<file path="src/rtl/jzjpcc_pkg.sv">
// Shared types and constants for the jzjpcc core's fetch/decode boundary.
// NOP_INSTRUCTION is the canonical RV32I bubble (addi x0, x0, 0).
package jzjpcc_pkg;

   localparam logic [31:0] NOP_INSTRUCTION   = 32'h00000013;
   localparam logic [31:0] INSTRUCTION_BYTES = 32'd4;

   typedef struct packed {
      logic [31:0] instruction;
      logic [31:0] pc;
      logic [31:0] pcPlus4;
      logic        valid;
   } ifid_t;

endpackage

</file>
<file path="src/rtl/jzjpcc_fetch.sv">
// Instruction fetch: owns the PC, drives the backend read address, holds IF/ID.
// IF/ID fills 2 edges after reset release or redirect; stall freezes PC and IF/ID.
module jzjpcc_fetch
   import jzjpcc_pkg::*;
#(
   parameter logic [31:0] RESET_VECTOR = 32'h00000000
) (
   input  logic        clock,
   input  logic        reset,
   input  logic        stall,
   input  logic        redirect,
   input  logic [31:0] redirectTarget,
   output logic [31:0] instructionAddress,
   input  logic [31:0] instructionFromMemory,
   output logic [31:0] ifidInstruction,
   output logic [31:0] ifidPC,
   output logic [31:0] ifidPCPlus4,
   output logic        ifidValid,
   output logic        misalignedTarget
);

   logic [31:0] r_pc;
   logic        r_mem_ready;
   logic        r_misaligned;
   ifid_t       r_ifid;

   logic [31:0] w_pc_next;
   logic [31:0] w_pc_plus4;

   assign w_pc_plus4 = r_pc + INSTRUCTION_BYTES;

   // Until memReady is set the backend has never captured r_pc, so hold it
   // one edge to let the reset vector itself be fetched.
   always_comb begin
      w_pc_next = w_pc_plus4;
      if (redirect)
         w_pc_next = {redirectTarget[31:2], 2'b00};
      else if (stall || !r_mem_ready)
         w_pc_next = r_pc;
   end

   assign instructionAddress = w_pc_next;

   always_ff @(posedge clock or posedge reset) begin
      if (reset) begin
         r_pc         <= RESET_VECTOR;
         r_mem_ready  <= 1'b0;
         r_misaligned <= 1'b0;
      end else begin
         r_pc         <= w_pc_next;
         r_mem_ready  <= 1'b1;
         r_misaligned <= redirect && (redirectTarget[1:0] != 2'b00);
      end
   end

   always_ff @(posedge clock or posedge reset) begin
      if (reset) begin
         r_ifid.instruction <= NOP_INSTRUCTION;
         r_ifid.pc          <= RESET_VECTOR;
         r_ifid.pcPlus4     <= RESET_VECTOR + INSTRUCTION_BYTES;
         r_ifid.valid       <= 1'b0;
      end else if (redirect) begin
         // Squash whatever was fetched down the wrong path; PC fields keep their value.
         r_ifid.instruction <= NOP_INSTRUCTION;
         r_ifid.valid       <= 1'b0;
      end else if (!stall) begin
         r_ifid.instruction <= instructionFromMemory;
         r_ifid.pc          <= r_pc;
         r_ifid.pcPlus4     <= w_pc_plus4;
         r_ifid.valid       <= r_mem_ready;
      end
   end

   assign ifidInstruction  = r_ifid.instruction;
   assign ifidPC           = r_ifid.pc;
   assign ifidPCPlus4      = r_ifid.pcPlus4;
   assign ifidValid        = r_ifid.valid;
   assign misalignedTarget = r_misaligned;

endmodule
</file>
<file path="config.mk">
export PLATFORM = ihp-sg13g2
export DESIGN_NAME = jzjpcc_fetch
export DESIGN_NICKNAME = d
export VERILOG_FILES = /design/src/rtl/jzjpcc_pkg.sv /design/src/rtl/jzjpcc_fetch.sv
export SDC_FILE = /design/constraint.sdc
export NUM_CORES = 1
export LEC_CHECK = 0
export BUFFER_PORTS_ARGS = -buffer_cell sg13g2_buf_2
export CAP_MARGIN = 0
export CORE_ASPECT_RATIO = 2
export CORE_UTILIZATION = 45
export CTS_CLUSTER_DIAMETER = 100
export DETAILED_ROUTE_END_ITERATION = 16
export GPL_TIMING_DRIVEN = 1
export PLACE_DENSITY = 0.74
export SYNTH_ARGS = -nofsm -noshare
export SYNTH_HDL_FRONTEND = slang
export SYNTH_SLANG_ARGS = --single-unit
</file>
<file path="constraint.sdc">
create_clock -name clock -period 7.25 [get_ports clock]
set_input_delay 0.725 -clock clock [delete_from_list [all_inputs] [get_ports clock]]
set_output_delay 0.725 -clock clock [all_outputs]
set_load 0.01 [all_outputs]
</file>
# Word-level counts from Yosys, hierarchy flattened
# Index checks and enable logic that the tools add are counted.
# word_totals
out_inout_bits	130
in_bits	68
ff_bits	131
elab_cells	21
# classes
bitwise_logic	2
n_reduce_logical	5
n_addsub	1
muxes	5
eq_ne	1
# ops
operator	n
$mux 97	1
$mux 32	3
$add 32x3->32 const B	1
$ne 2x1->1 const B	1
$not 1->1	2
$reduce_and 2->1	1
$reduce_bool 2->1	1
$logic_and 1x1->1	1
$logic_not 1->1	1
$logic_or 1x1->1	1
$mux 1	1

# Longest topological paths before layout
# Gate-level depths: netlist (run 1).
# depth
word_depth	4
ltp_mapped	9
depth_no_buf	5

# Least setup slack after synthesis (run 1)
# OpenSTA, ideal clock, no wires.
# synth_timing
path_kind	in2out
startpoint	in stall
endpoint	out instructionAddress[23]
path_slack_ps	4850
arrival_time_ps	1675
cell_stages	7
path_cell_list	buf_1 > nand2b_1 > buf_2 > nor4_2 > nand4_1 > xor2_1 > o21ai_1
# synth_between
elab_chain_len	3
# synth_rtl
item	line_no	rtl
start, declared	jzjpcc_fetch.sv:10	input logic stall,
$logic_or 1x1->1	jzjpcc_fetch.sv:38	else if (stall || !r_mem_ready)
$mux 32	jzjpcc_fetch.sv:38	
$mux 32	jzjpcc_fetch.sv:36	if (redirect)
end, declared	jzjpcc_fetch.sv:13	output logic [31:0] instructionAddress,
# No other way between the ends.

# Worst setup path after layout (run 1)
# layout_timing
startpoint	reg r_pc[2]
endpoint	out instructionAddress[24]
# layout_between
elab_chain_len	3
# layout_rtl
item	line_no	rtl
start, declared	jzjpcc_fetch.sv:22	logic [31:0] r_pc;
start signal, assigned	jzjpcc_fetch.sv:50	r_pc <= w_pc_next;
$add 32x3->32	jzjpcc_fetch.sv:30	assign w_pc_plus4 = r_pc + INSTRUCTION_BYTES;
$mux 32	jzjpcc_fetch.sv:38	
$mux 32	jzjpcc_fetch.sv:36	
# No other way between the ends.

==> metrics.md, run 1 <==
| Metric | Value |
|---|---|
| Slowest cell on crit path | dfrbpq_1 |
| Gate Count Post-Synth | roughly 590 |
| Pwr dens | 154 mW/mm2 |
| WP data arrival | 2.18 ns |
| Area after DPL | 0.0128 mm2 |
| H-tree depth reported by CTS | 5 |
| RSZ-0062 raised after global routing | false |
| Final Wtd Congestion | 0.610 |
| Vias | 5114 |
| Design Area, Final | approximately 0.014 mm2 |
| Largest net degree at the start of global routing | 17 |
| Complex-gate fraction of the synthesized area | around 7.6% |
| Ranking of synthesized cells by area | dfrbpq_1 57%, mux2_1 5.6%, xor2_1 5.5%, a21oi_1 5.0%, nand2_1 4.8% |
| Pre-antenna DRT Iters | 4 |
| Largest stage delay on the critical path | around 0.32 ns |
| Simple-Gate Fraction of Synth Area | between 15 and 20% |
| Initial DRC Count | 279 |
| Grt ovf | 0 |
| Outcome | complete, but fails checks |
| Filler cells | between 1000 and 1500 |
| Max-cap violations | 0 |
| Yosys warns | 1 |
| CTS tree | done |
| Final setup TNS | 0 ns |
| Rows | 58 |
| Max-fanout violation count | 1 |
| Main combinational cell family by area after synthesis | simple AND/OR/NAND/NOR gates |
| WP data required | 6.52 ns |
| Synth cell types | 27 |
| P_leak | 0.724 uW |
| Vias in the first global route | 5285 |
| CORE AREA | 0.0242 mm2 |
| Leading area contributor after synthesis | dfrbpq_1 |
| Final Core Density | 59.2% |
| Slew HR | 82.4% |
| Clk buf depth | 3 |
| Starting density of the core | a little under half |
| Clock skew | 0.0121 ns |
| I/O Pins | approximately 200 |
| Worst Hold Class | flop to flop |
| Post-route ant nets | 0 |
| Mapped Area | 0.0111 mm2 |
| HPWL after detailed placement | 20200 um |
| CTS root buffer | buf_8 |
| Wirelength per Cell | 30.0 um |
| Residual DRC | 0 |
| Setup bufs post-CTS | 0 |
| Peak VDD IR | about 2700 uV |
| Number of well taps | 0 |
| Die extent in x | 146 um |
| Post-cts resize count | 0 |
| Fin. Hold Viols | 0 |
| Max-slew violation count | 0 |
| Mapped Nets | 659 |
| CP dominant cell by count | buf_1 |
| Critical path endpoint category | primary output |
| Crit-path max FO | 8 |
| First-pass GRT wire length | 38400 um |
| Share of cells above drive strength 1 | roughly 29% |
| Ant. Diodes | 0 |
| Post-synthesis sequential area ratio | 57.2% |
| Total Routing Usage GR | 9.30% |
| CTS Hold Bufs | 0 |
| Tmin final | 2.91 ns |
| Initial antenna violation count | 0 |
| Nature of the critical path startpoint | flop |
| Maximum clock rate | about 340 MHz |
| Critical path buffers and inverters | 3 |
| Crit-path leading delay family | simple AND/OR/NAND/NOR gates |
| Via density | 5.98 |
| Nets@finish | about 900 |
| Port bufs | 197 |
| Crit Path Class | flop to primary output |
| Clock Latency Late Sink | 0.37 ns |
| Synthesized flop and latch total | 129 |
| Die Ht | 257 um |
| Clock sink count | roughly 130 |
| Synth top area share | 57.2% |
| Area Growth Syn to Fin | 29.6% |
| Syn_area_per_cell | between 15 and 20 um2 |
| Proportion of synthesized area in mux cells | 5.58% |
| Slew @ Worst Pin | 0.442 ns |
| TritonCTS Buffers | 49 |
| Xor/xnor share of the synthesized area | 7.75% |
| Fin crit share | 40.1% |
| Worst path cell trace | nand4_1, nor2_1, buf_1, buf_1, nand3_1, xnor2_1, o21ai_1, buf_2 |
| Setup-failing EPs final | 0 |
| Clk slew on worst S/H paths | 0.02 ns |
| Inst Count DP | 805 |
| Non-filler cells, final | between 800 and 900 |
| Post-Route WL | between 20000 and 30000 um |
| Failing checks | max-fanout violations |
| DIE AREA | between 0.03 and 0.04 mm2 |
-- cell families (layout without fill, tap and decap cells) --
kind of cell    Yosys count  in the layout
compound gates           92             92
xor+xnor                 59             59
buf+inv                  64            328
flops                   129            129
mux                      34             34
other cells               1              1
simple gates            212            212
-- synth_stat cells (all sizes together) --
| cell type | count |
|---|---|
| and3 | 2 |
| a21oi | 61 |
| nand4 | 18 |
| dfrbpq | 129 |
| xor2 | 42 |
| tiehi | 1 |
| or4 | 1 |
| mux2 | 34 |
| xnor2 | 17 |
| nand3 | 25 |
| and2 | 2 |
| nor2 | 44 |
| inv | 9 |
| nand2 | 73 |
| nor4 | 5 |
| o21ai | 31 |
| buf | 55 |
| and4 | 2 |
| nand2b | 31 |
| nor2b | 3 |
| nor3 | 6 |
-- state kept, by name, indices dropped and copies added (netlist names) --
signal and cells:
ifidPC 30, misalignedTarget 1, r_pc 32, ifidInstruction 32
ifidPCPlus4 32, r_mem_ready 1, ifidValid 1
-- cell type report --
type                    count  area (um2)  share of cell area [%]
multi-input cells         397        4120                    28.8
tie cells                   1        7.26                  0.0507
repair buffers            269        2310                    16.1
clock inverters             1        5.44                  0.0380
clock buffers              49        1500                    10.5
inverters                   9        49.0                   0.342
flip-flops and latches    129        6320                    44.1
-- where the power goes --
part           switching, uW  internal [uW]  total, uW
Sequential              40.1           1050       1090
Combinational            104           96.3        200
Clock                    261            653        914
-- worst register-to-register path, stage by stage, from the launching register on --
cell	delay, ns
dfrbpq_1	0.29
nand4_1	0.43
nor3_2	0.37
buf_1	0.25
nand4_1	0.23
xor2_1	0.15
a21oi_1	0.09
-- per-stage QoR --
stage | hold slack, ns | setup WS (ns) | power, uW
global placement | 0.275 | 4.60 | 1290
global route | 0.301 | 4.11 | 2270
finish | 0.292 | 4.34 | 2210
detailed placement | 0.286 | 4.55 | 1300
floorplan | 0.290 | 4.11 | 1200
CTS | 0.293 | 4.31 | 2220
-- metal layers --
metal | up-vias | routed length, um | GRT usage, %
Metal5 | - | 64 | 0
Metal4 | 12 | 426 | 0
Metal3 | 112 | 11300 | 14.1
Metal2 | 2388 | 13900 | 24.4
Metal1 | 2602 | - | -
-- cells in the final DEF, fill, tap and decap left out, drive strengths merged --
cell	instances
or4	1
and2	2
tiehi	1
xor2	42
nor4	5
mux2	34
nand2	73
and4	2
nand3	25
inv	10
nor3	6
nor2b	3
and3	2
a21oi	61
xnor2	17
nand4	18
dfrbpq	129
nor2	44
buf	318
nand2b	31
o21ai	31
-- final timing paths --
check / slack (ns) / from / end / cells past startpoint
max: 4.34 / r_pc[2] / instructionAddress[24] / 8
min: 0.29 / r_pc[1] / r_pc[1] / 1
max reg2reg: 5.32 / r_pc[6] / ifidPCPlus4[23] / 6
min reg2reg: 0.29 / r_pc[1] / r_pc[1] / 1
max in group asynchronous: 5.21 / reset / ifidInstruction[5] / 7
min in group asynchronous: 0.71 / reset / ifidPCPlus4[24] / 2
Note: power is estimated with default switching activity, not from simulation.
==> run 2, diff against run 1 <==
--- a/config.mk
+++ b/config.mk
@@ -5,6 +5,7 @@
 export SDC_FILE = /design/constraint.sdc
 export NUM_CORES = 1
 export LEC_CHECK = 0
+export ABC_AREA = 1
 export BUFFER_PORTS_ARGS = -buffer_cell sg13g2_buf_2
 export CAP_MARGIN = 0
 export CORE_ASPECT_RATIO = 2
@@ -12,7 +13,7 @@
 export CTS_CLUSTER_DIAMETER = 100
 export DETAILED_ROUTE_END_ITERATION = 16
 export GPL_TIMING_DRIVEN = 1
-export PLACE_DENSITY = 0.74
+export PLACE_DENSITY = 0.75
 export SYNTH_ARGS = -nofsm -noshare
 export SYNTH_HDL_FRONTEND = slang
 export SYNTH_SLANG_ARGS = --single-unit
==> constraint.sdc (replaced) <==
create_clock -name clock -period 2.9 [get_ports clock]
set_input_delay 0.29 -clock clock [delete_from_list [all_inputs] [get_ports clock]]
set_output_delay 0.29 -clock clock [all_outputs]
set_load 0.01 [all_outputs]
==> metrics.md, run 2 <==
| Metric | Value |
|---|---|
| Ranking of synthesized cells by area | dfrbpq_1 61%, o21ai_1 7.8%, a21oi_1 5.9%, inv_1 4.7%, mux2_1 4.2% (was dfrbpq_1 57%, mux2_1 5.6%, xor2_1 5.5%, a21oi_1 5.0%, nand2_1 4.8%) |
| Slew @ Worst Pin | 0.287 ns (was 0.442 ns) |
| Post-synthesis sequential area ratio | 61.1% (was 57.2%) |
| WP data arrival | 2.45 ns (was 2.18 ns) |
| Dpl ws | -0.0442 ns (was 4.55 ns) |
| Syn_area_per_cell | 17.6 um2 (was 18.7 um2) |
| Max-slew violation count | 0 (unchanged) |
| Clock sink count | 129 (unchanged) |
| Number of well taps | 0 (unchanged) |
| Port bufs | 197 (unchanged) |
| H-tree depth reported by CTS | 5 (unchanged) |
| P_leak | 0.644 uW (was 0.724 uW) |
| Maximum clock rate | 364 MHz |
| Die Ht | 249 um (was 257 um) |
| Sequential Power Share | 49.1% (was 49.5%) |
| Top routing layer used | Metal4 (was Metal5) |
| WP data required | 2.61 ns (was 6.52 ns) |
| Grt ovf | 0 (unchanged) |
| FF-to-FF setup slack | 0.72 ns (was 5.32 ns) |
| Max-cap violations | 0 (unchanged) |
| CTS tree | done (unchanged) |
| CTS root buffer | buf_8 (unchanged) |
| Worst Hold Class | input pin to flop (was flop to flop) |
| Synth cell types | 22 (was 27) |
| Area after DPL | 0.0124 mm2 (was 0.0128 mm2) |
| Hold path depth | 3 (was 1) |
| Die extent in x | 142 um (was 146 um) |
| Hold_sp | instructionFromMemory[31] (was r_pc[1]) |
| Worst setup margin | 0.156 ns (was 4.34 ns) |
| Clock Latency Late Sink | 0.36 ns (was 0.37 ns) |
| Largest net degree at the start of global routing | 17 (unchanged) |
| Synth top area share | 61.1% (was 57.2%) |
| Clk buf depth | 3 (unchanged) |
| Commonest cells post-synth | 129 x dfrbpq_1, 89 x inv_1, 89 x o21ai_1 (was 129 x dfrbpq_1, 73 x nand2_1, 61 x a21oi_1) |
| Vias | 5061 (was 5114) |
| Commonest non-fill, non-tap cell in the layout | buf_2 (unchanged) |
| I/O Pins | 198 (unchanged) |
| Nature of the critical path startpoint | flop (unchanged) |
| DIE AREA | 0.0355 mm2 (was 0.0374 mm2) |
| Critical path endpoint category | primary output (unchanged) |
| Post-Route WL | 24100 um (was 25700 um) |
| Switching share of total power | 18.5% (was 18.3%) |
| Wire length on Metal3 | 11100 um (was 11300 um) |
| Ys flop type | dfrbpq_1 (unchanged) |
| Reg-to-Reg Start | r_pc[2] (was r_pc[6]) |
| WL Metal4 | 459 um (was 426 um) |
| CTS Hold Bufs | 0 (unchanged) |
| Clock share of power | 41.1% (was 41.4%) |
| Peak VDD IR | 5660 uV (was 2700 uV) |
| Pre-antenna DRT Iters | 4 (unchanged) |
| Max-fanout violation count | 1 (unchanged) |
| Mapped Nets | 656 (was 659) |
| Synthesized flop and latch total | 129 (unchanged) |
| Starting density of the core | 45.8% (was 45.7%) |
| Rows | 56 (was 58) |
| NetSw | 1020 uW (was 405 uW) |
| Share of cells above drive strength 1 | 29.5% (was 29.2%) |
| Most frequent cells in the layout | 198 x buf_2, 127 x dfrbpq_1, 90 x inv_1 (was 197 x buf_2, 129 x dfrbpq_1, 73 x nand2_1) |
| Mapped Area | 0.0103 mm2 (was 0.0111 mm2) |
| Non-filler cells, final | 887 (was 855) |
| Total Routing Usage GR | 9.27% (was 9.30%) |
| Cell internal pwr | 4510 uW (was 1800 uW) |
| HPWL after detailed placement | 18900 um (was 20200 um) |
| Hold Path End | ifidInstruction[31] (was r_pc[1]) |
| Outcome | complete, but fails checks (unchanged) |
| Design Area, Final | 0.0140 mm2 (was 0.0143 mm2) |
| Clock skew | 0.00724 ns (was 0.0121 ns) |
| Via density | 5.71 (was 5.98) |
| Filler cells | 1119 (was 1251) |
| First-pass GRT wire length | 36600 um (was 38400 um) |
| Logic gate share of total power | 9.8% (was 9.1%) |
| Tmin final | 2.74 ns |
| TritonCTS Buffers | 49 (unchanged) |
| Final Wtd Congestion | 0.551 (was 0.610) |
| Post-route ant nets | 0 (unchanged) |
| Wire length on Metal2 | 12600 um (was 13900 um) |
| Clk slew on worst S/H paths | 0.02 ns (about the same) |
| Wirelength per Cell | 27.2 um (was 30.0 um) |
| Gate Count Post-Synth | 588 (was 591) |
| Crit-path max FO | 4 (was 8) |
| Failing checks | max-fanout violations (unchanged) |
| Initial DRC Count | 286 (was 279) |
| Area Growth Syn to Fin | 35.8% (was 29.6%) |
| Setup-failing EPs final | 0 (unchanged) |
| Vias in the first global route | 5287 (was 5285) |
| Nets@finish | 956 (was 924) |
| Fin crit share | approximately 95% |
| Pwr dens | 394 mW/mm2 (was 154 mW/mm2) |
| Yosys warns | 1 (unchanged) |
| RR Endpoint | r_pc[29] (was ifidPCPlus4[23]) |
| Reg2Reg Depth | 16 (was 6) |
| Ant. Diodes | 0 (unchanged) |
| Fin. Hold Viols | 0 (unchanged) |
| Inst Count DP | 816 (was 805) |
| Initial antenna violation count | 0 (unchanged) |
| CORE AREA | 0.0226 mm2 (was 0.0242 mm2) |
| Residual DRC | 0 (unchanged) |
| RSZ-0062 raised after global routing | true (was false) |
| Crit Path Class | flop to primary output (unchanged) |
| Slew HR | 88.5% (was 82.4%) |
| Most common cell in the netlist | dfrbpq_1 (unchanged) |
| Leading area contributor after synthesis | dfrbpq_1 (unchanged) |
run 2: changes by cell type after synthesis, moves of 7 or more:
cell,before,now
inv_1,9,89
o21ai_1,31,89
xor2_1,42,0
nand2_1,73,44
nand2b_1,31,4
nand3_1,25,6
mux2_1,34,24
nand4_1,18,8
buf_2,8,1
buf_4,7,0
run 2: layer usage:
metal   vias up  GRT usage [%]
Metal1     2615              -
Metal2     2376           23.2
Metal3       70           14.5
Metal4        0          0.166
Metal5        -              0
run 2: layout make-up:
type                            instances  area, um2  share of cell area (%)
Sequential cell                       129       6320                    45.0
Timing Repair Buffer                  283       2410                    17.2
Clock inverter                          1       5.44                  0.0388
Inverter                               90        492                    3.50
Multi-Input combinational cell        334       3300                    23.5
Clock buffer                           49       1500                    10.7
Tie cell                                1       7.26                  0.0517
run 2: cells by family after synthesis:
kind of cell	after synthesis	share of synthesized area, %
muxes	24	4.21
other	1	0.0702
DFF	129	61.1
AOI/OAI and AO/OA	161	14.3
xor gates and xnor gates	21	2.95
and+or+nand+nor	128	10.2
buffers and inverters	124	7.16
run 2: timing repair:
| action | CTS | global route |
|---|---|---|
| cloned | 0 | 0 |
| setup endpoints to repair | 7 | 7 |
| hold endpoints to repair | 0 | 0 |
| setup buffers | 13 | 10 |
| pin swaps | 10 | 17 |
| gates resized for setup | 2 | 5 |
run 2: worst max-delay path by stage:
stage,from,to,slack [ns],depth (start not counted)
finish,r_pc[2],instructionAddress[29],0.16,16
CTS,r_pc[2],instructionAddress[30],0.006,16
floorplan,reset,ifidInstruction[0],0.20,1
global route,r_pc[3],instructionAddress[29],-0.12,16
global placement,r_pc[2],instructionAddress[30],0.04,15
detailed placement,r_pc[2],instructionAddress[30],-0.04,15
run 2: critical path: stages, from the launching register on:
cell and delay (ns):
dfrbpq_2 0.21, nand2_2 0.07, nor3_2 0.09, nand4_1 0.16, nor3_2 0.13, nand4_1 0.19, nor3_2 0.12, nand4_1 0.11
buf_2 0.11, nor3_2 0.10, nand4_1 0.16, nor3_2 0.15, buf_1 0.11, xnor2_1 0.09, o21ai_1 0.11, o21ai_1 0.08
buf_2 0.11
run 2: power by group through the flow:
| stage | combinational (uW) | sequential (uW) | clock [uW] |
|---|---|---|---|
| floorplan | 228 | 2760 | 0 |
| global placement | 530 | 2720 | 0 |
| detailed placement | 538 | 2730 | 0 |
| CTS | 545 | 2720 | 2290 |
| global route | 603 | 2730 | 2380 |
| finish | 543 | 2720 | 2270 |
run 2: metrics by stage:
| step | total power [uW] | setup TNS (ns) | hold WS, ns | utilization (%) |
|---|---|---|---|---|
| final | 5530 | 0 | 0.0981 | 62.3 |
| after global routing | 5720 | -0.375 | 0.0590 | 62.3 |
| after CTS | 5550 | 0 | 0.0774 | 61.9 |
| after detailed placement | 3270 | -0.0505 | 0.281 | 54.8 |
| after global placement | 3250 | 0 | 0.279 | 54.8 |
| after floorplan | 2990 | 0 | 0.290 | - |
==> run 3, diff against run 2 <==
--- a/config.mk
+++ b/config.mk
@@ -13,7 +13,7 @@
 export CTS_CLUSTER_DIAMETER = 100
 export DETAILED_ROUTE_END_ITERATION = 16
 export GPL_TIMING_DRIVEN = 1
-export PLACE_DENSITY = 0.75
+export PLACE_DENSITY = 0.81
 export SYNTH_ARGS = -nofsm -noshare
 export SYNTH_HDL_FRONTEND = slang
 export SYNTH_SLANG_ARGS = --single-unit
==> metrics.md, run 3 (synthesis gave the netlist of run 2 again) <==
| Metric | Value |
|---|---|
| Area Growth Syn to Fin | 36.4% (was 35.8%) |
| Clock skew | 0.00590 ns (was 0.00724 ns) |
| Crit-path max FO | 4 (unchanged) |
| CTS tree | done (unchanged) |
| Die Ht | 249 um (unchanged) |
| Worst Hold Class | input pin to flop (unchanged) |
| Max-slew violation count | 0 (unchanged) |
| TritonCTS Buffers | 49 (unchanged) |
| Area after DPL | 0.0124 mm2 (unchanged) |
| Residual DRC | 0 (unchanged) |
| Largest net degree at the start of global routing | 17 (unchanged) |
| Clock sink count | 129 (unchanged) |
| Non-filler cells, final | 893 (was 887) |
| Reg-to-Reg Start | r_pc[4] (was r_pc[2]) |
| Fin. Hold Viols | 0 (unchanged) |
| Inst Count DP | 816 (unchanged) |
| Nets@finish | 962 (was 956) |
| Design Area, Final | 0.0141 mm2 (was 0.0140 mm2) |
| Post-Route WL | 24000 um (was 24100 um) |
| HPWL after detailed placement | 18600 um (was 18900 um) |
| Initial antenna violation count | 0 (unchanged) |
| Vias | 5075 (was 5061) |
| CP startpoint | r_pc[4] (was r_pc[2]) |
| Max-cap violations | 0 (unchanged) |
| H-tree depth reported by CTS | 5 (unchanged) |
| Clk slew on worst S/H paths | 0.02 ns (about the same) |
| Setup-failing EPs final | 0 (unchanged) |
| I/O Pins | 198 (unchanged) |
| P_leak | 0.639 uW (was 0.644 uW) |
| Slew @ Worst Pin | 0.247 ns (was 0.287 ns) |
| RR Endpoint | ifidPCPlus4[29] (was r_pc[29]) |
| Peak VDD IR | 4260 uV (was 5660 uV) |
| RSZ-0062 raised after global routing | true (unchanged) |
| Die extent in x | 142 um (unchanged) |
| Share of cells above drive strength 1 | 30.0% (was 29.5%) |
| Max-fanout violation count | 1 (unchanged) |
| Initial DRC Count | 250 (was 286) |
| Critical path endpoint category | primary output (unchanged) |
| Via density | 5.68 (was 5.71) |
| Fin crit share | 98.6% (was 94.6%) |
| Pre-antenna DRT Iters | 5 (was 4) |
| Post-route ant nets | 0 (unchanged) |
| CTS root buffer | buf_8 (unchanged) |
| Nature of the critical path startpoint | flop (unchanged) |
| Grt ovf | 0 (unchanged) |
| First-pass GRT wire length | 35800 um (was 36600 um) |
| FF-to-FF setup slack | 0.26 ns (was 0.72 ns) |
| DIE AREA | 0.0355 mm2 (unchanged) |
| WP data arrival | 2.57 ns (was 2.45 ns) |
| Total Routing Usage GR | 9.04% (was 9.27%) |
| Starting density of the core | 45.8% (unchanged) |
| Wirelength per Cell | 26.9 um (was 27.2 um) |
| Pwr dens | 393 mW/mm2 (was 394 mW/mm2) |
| Failing checks | max-fanout violations (unchanged) |
| WP data required | 2.61 ns (about the same) |
| Hold slack final | 0.0956 ns (was 0.0981 ns) |
| Slew HR | 90.1% (was 88.5%) |
| Ant. Diodes | 0 (unchanged) |
| Clock Latency Late Sink | 0.36 ns (about the same) |
| CORE AREA | 0.0226 mm2 (unchanged) |
| Reg2Reg Depth | 23 (was 16) |
| Rows | 56 (unchanged) |
| End of the critical path | instructionAddress[30] (was instructionAddress[29]) |
| Maximum clock rate | 350 MHz (was 364 MHz) |
| Port bufs | 197 (unchanged) |
| Final setup TNS | 0 ns (unchanged) |
| Vias in the first global route | 5183 (was 5287) |
| Outcome | complete, but fails checks (unchanged) |
| Dpl ws | -0.107 ns (was -0.0442 ns) |
| Number of well taps | 0 (unchanged) |
| Clk buf depth | 3 (unchanged) |
| Tmin final | 2.86 ns (was 2.74 ns) |
| Final Wtd Congestion | 0.568 (was 0.551) |
| Crit Path Class | flop to primary output (unchanged) |
| Most frequent cells in the layout | 201 x buf_2, 125 x dfrbpq_1, 89 x inv_1, 89 x o21ai_1, 88 x buf_1 (was 198 x buf_2, 127 x dfrbpq_1, 90 x inv_1) |
| Commonest non-fill, non-tap cell in the layout | buf_2 (unchanged) |
| Worst setup margin | 0.0414 ns (was 0.156 ns) |
==> run 3: cell types whose count changed in the layout (fill, tap and decap cells not counted) <==
cell,change
inv_2,+1
nor3_2,+1
and2_2,-1
and2_1,+1
buf_2,+3
nor3_1,-1
dfrbpq_1,-2
dfrbpq_2,+2
inv_1,-1
buf_1,+3
==> run 3: power breakdown <==
| group | switching (uW) | internal, uW | total (uW) |
|---|---|---|---|
| clock | 648 | 1630 | 2280 |
| combinational | 305 | 242 | 547 |
| sequential | 77.5 | 2640 | 2720 |
==> run 3: layout make-up <==
| type | count | area, um2 |
|---|---|---|
| Clock buffer | 49 | 1500 |
| Multi-Input combinational cell | 334 | 3300 |
| Sequential cell | 129 | 6330 |
| Clock inverter | 1 | 5.44 |
| Timing Repair Buffer | 289 | 2460 |
| Inverter | 90 | 494 |
| Fill cell | 1128 | 8450 |
| Tie cell | 1 | 7.26 |
==> run 3: layer usage <==
metal | wire length, um | track usage, % | share of wire, %
Metal5 | 1 | 0 | 0.0042
Metal4 | 653 | 0.0765 | 2.7
Metal3 | 10800 | 14.1 | 45
Metal2 | 12600 | 22.9 | 52
==> run 3: timing repair <==
item,CTS,global route
pin swaps,11,15
endpoints found under the setup margin,7,8
setup buffers,27,6
hold buffers,0,0
resized for setup,3,9
==> run 3: worst min-delay path by stage <==
| stage | cells after the start | startpoint | slack [ns] | endpoint |
|---|---|---|---|---|
| global placement | 1 | r_pc[0] | 0.28 | r_pc[0] |
| detailed placement | 1 | r_pc[1] | 0.28 | r_pc[1] |
| global route | 3 | instructionFromMemory[15] | 0.06 | ifidInstruction[15] |
| floorplan | 2 | r_pc[8] | 0.29 | ifidPC[8] |
| CTS | 3 | instructionFromMemory[15] | 0.07 | ifidInstruction[15] |
| finish | 3 | instructionFromMemory[16] | 0.1 | ifidInstruction[16] |
==> run 3: stage by stage <==
stage | total power [uW] | util, %
after floorplan | 2990 | -
after global placement | 3250 | 54.8
after detailed placement | 3260 | 54.8
after CTS | 5560 | 62.3
after global routing | 5720 | 62.5
final | 5540 | 62.5
==> run 3: worst max-delay path: stages (launching register included) <==
cell      delay [ns]
dfrbpq_2        0.19
inv_2           0.05
nor3_2          0.11
nand4_1         0.19
nor3_2          0.13
nand4_1         0.18
nor3_2          0.12
nand4_1         0.11
buf_2           0.11
nor3_2          0.13
nand4_1         0.20
nor3_2          0.12
buf_2           0.12
nand2_2         0.05
xnor2_1         0.13
o21ai_1         0.12
nand2_1         0.08
buf_2           0.09
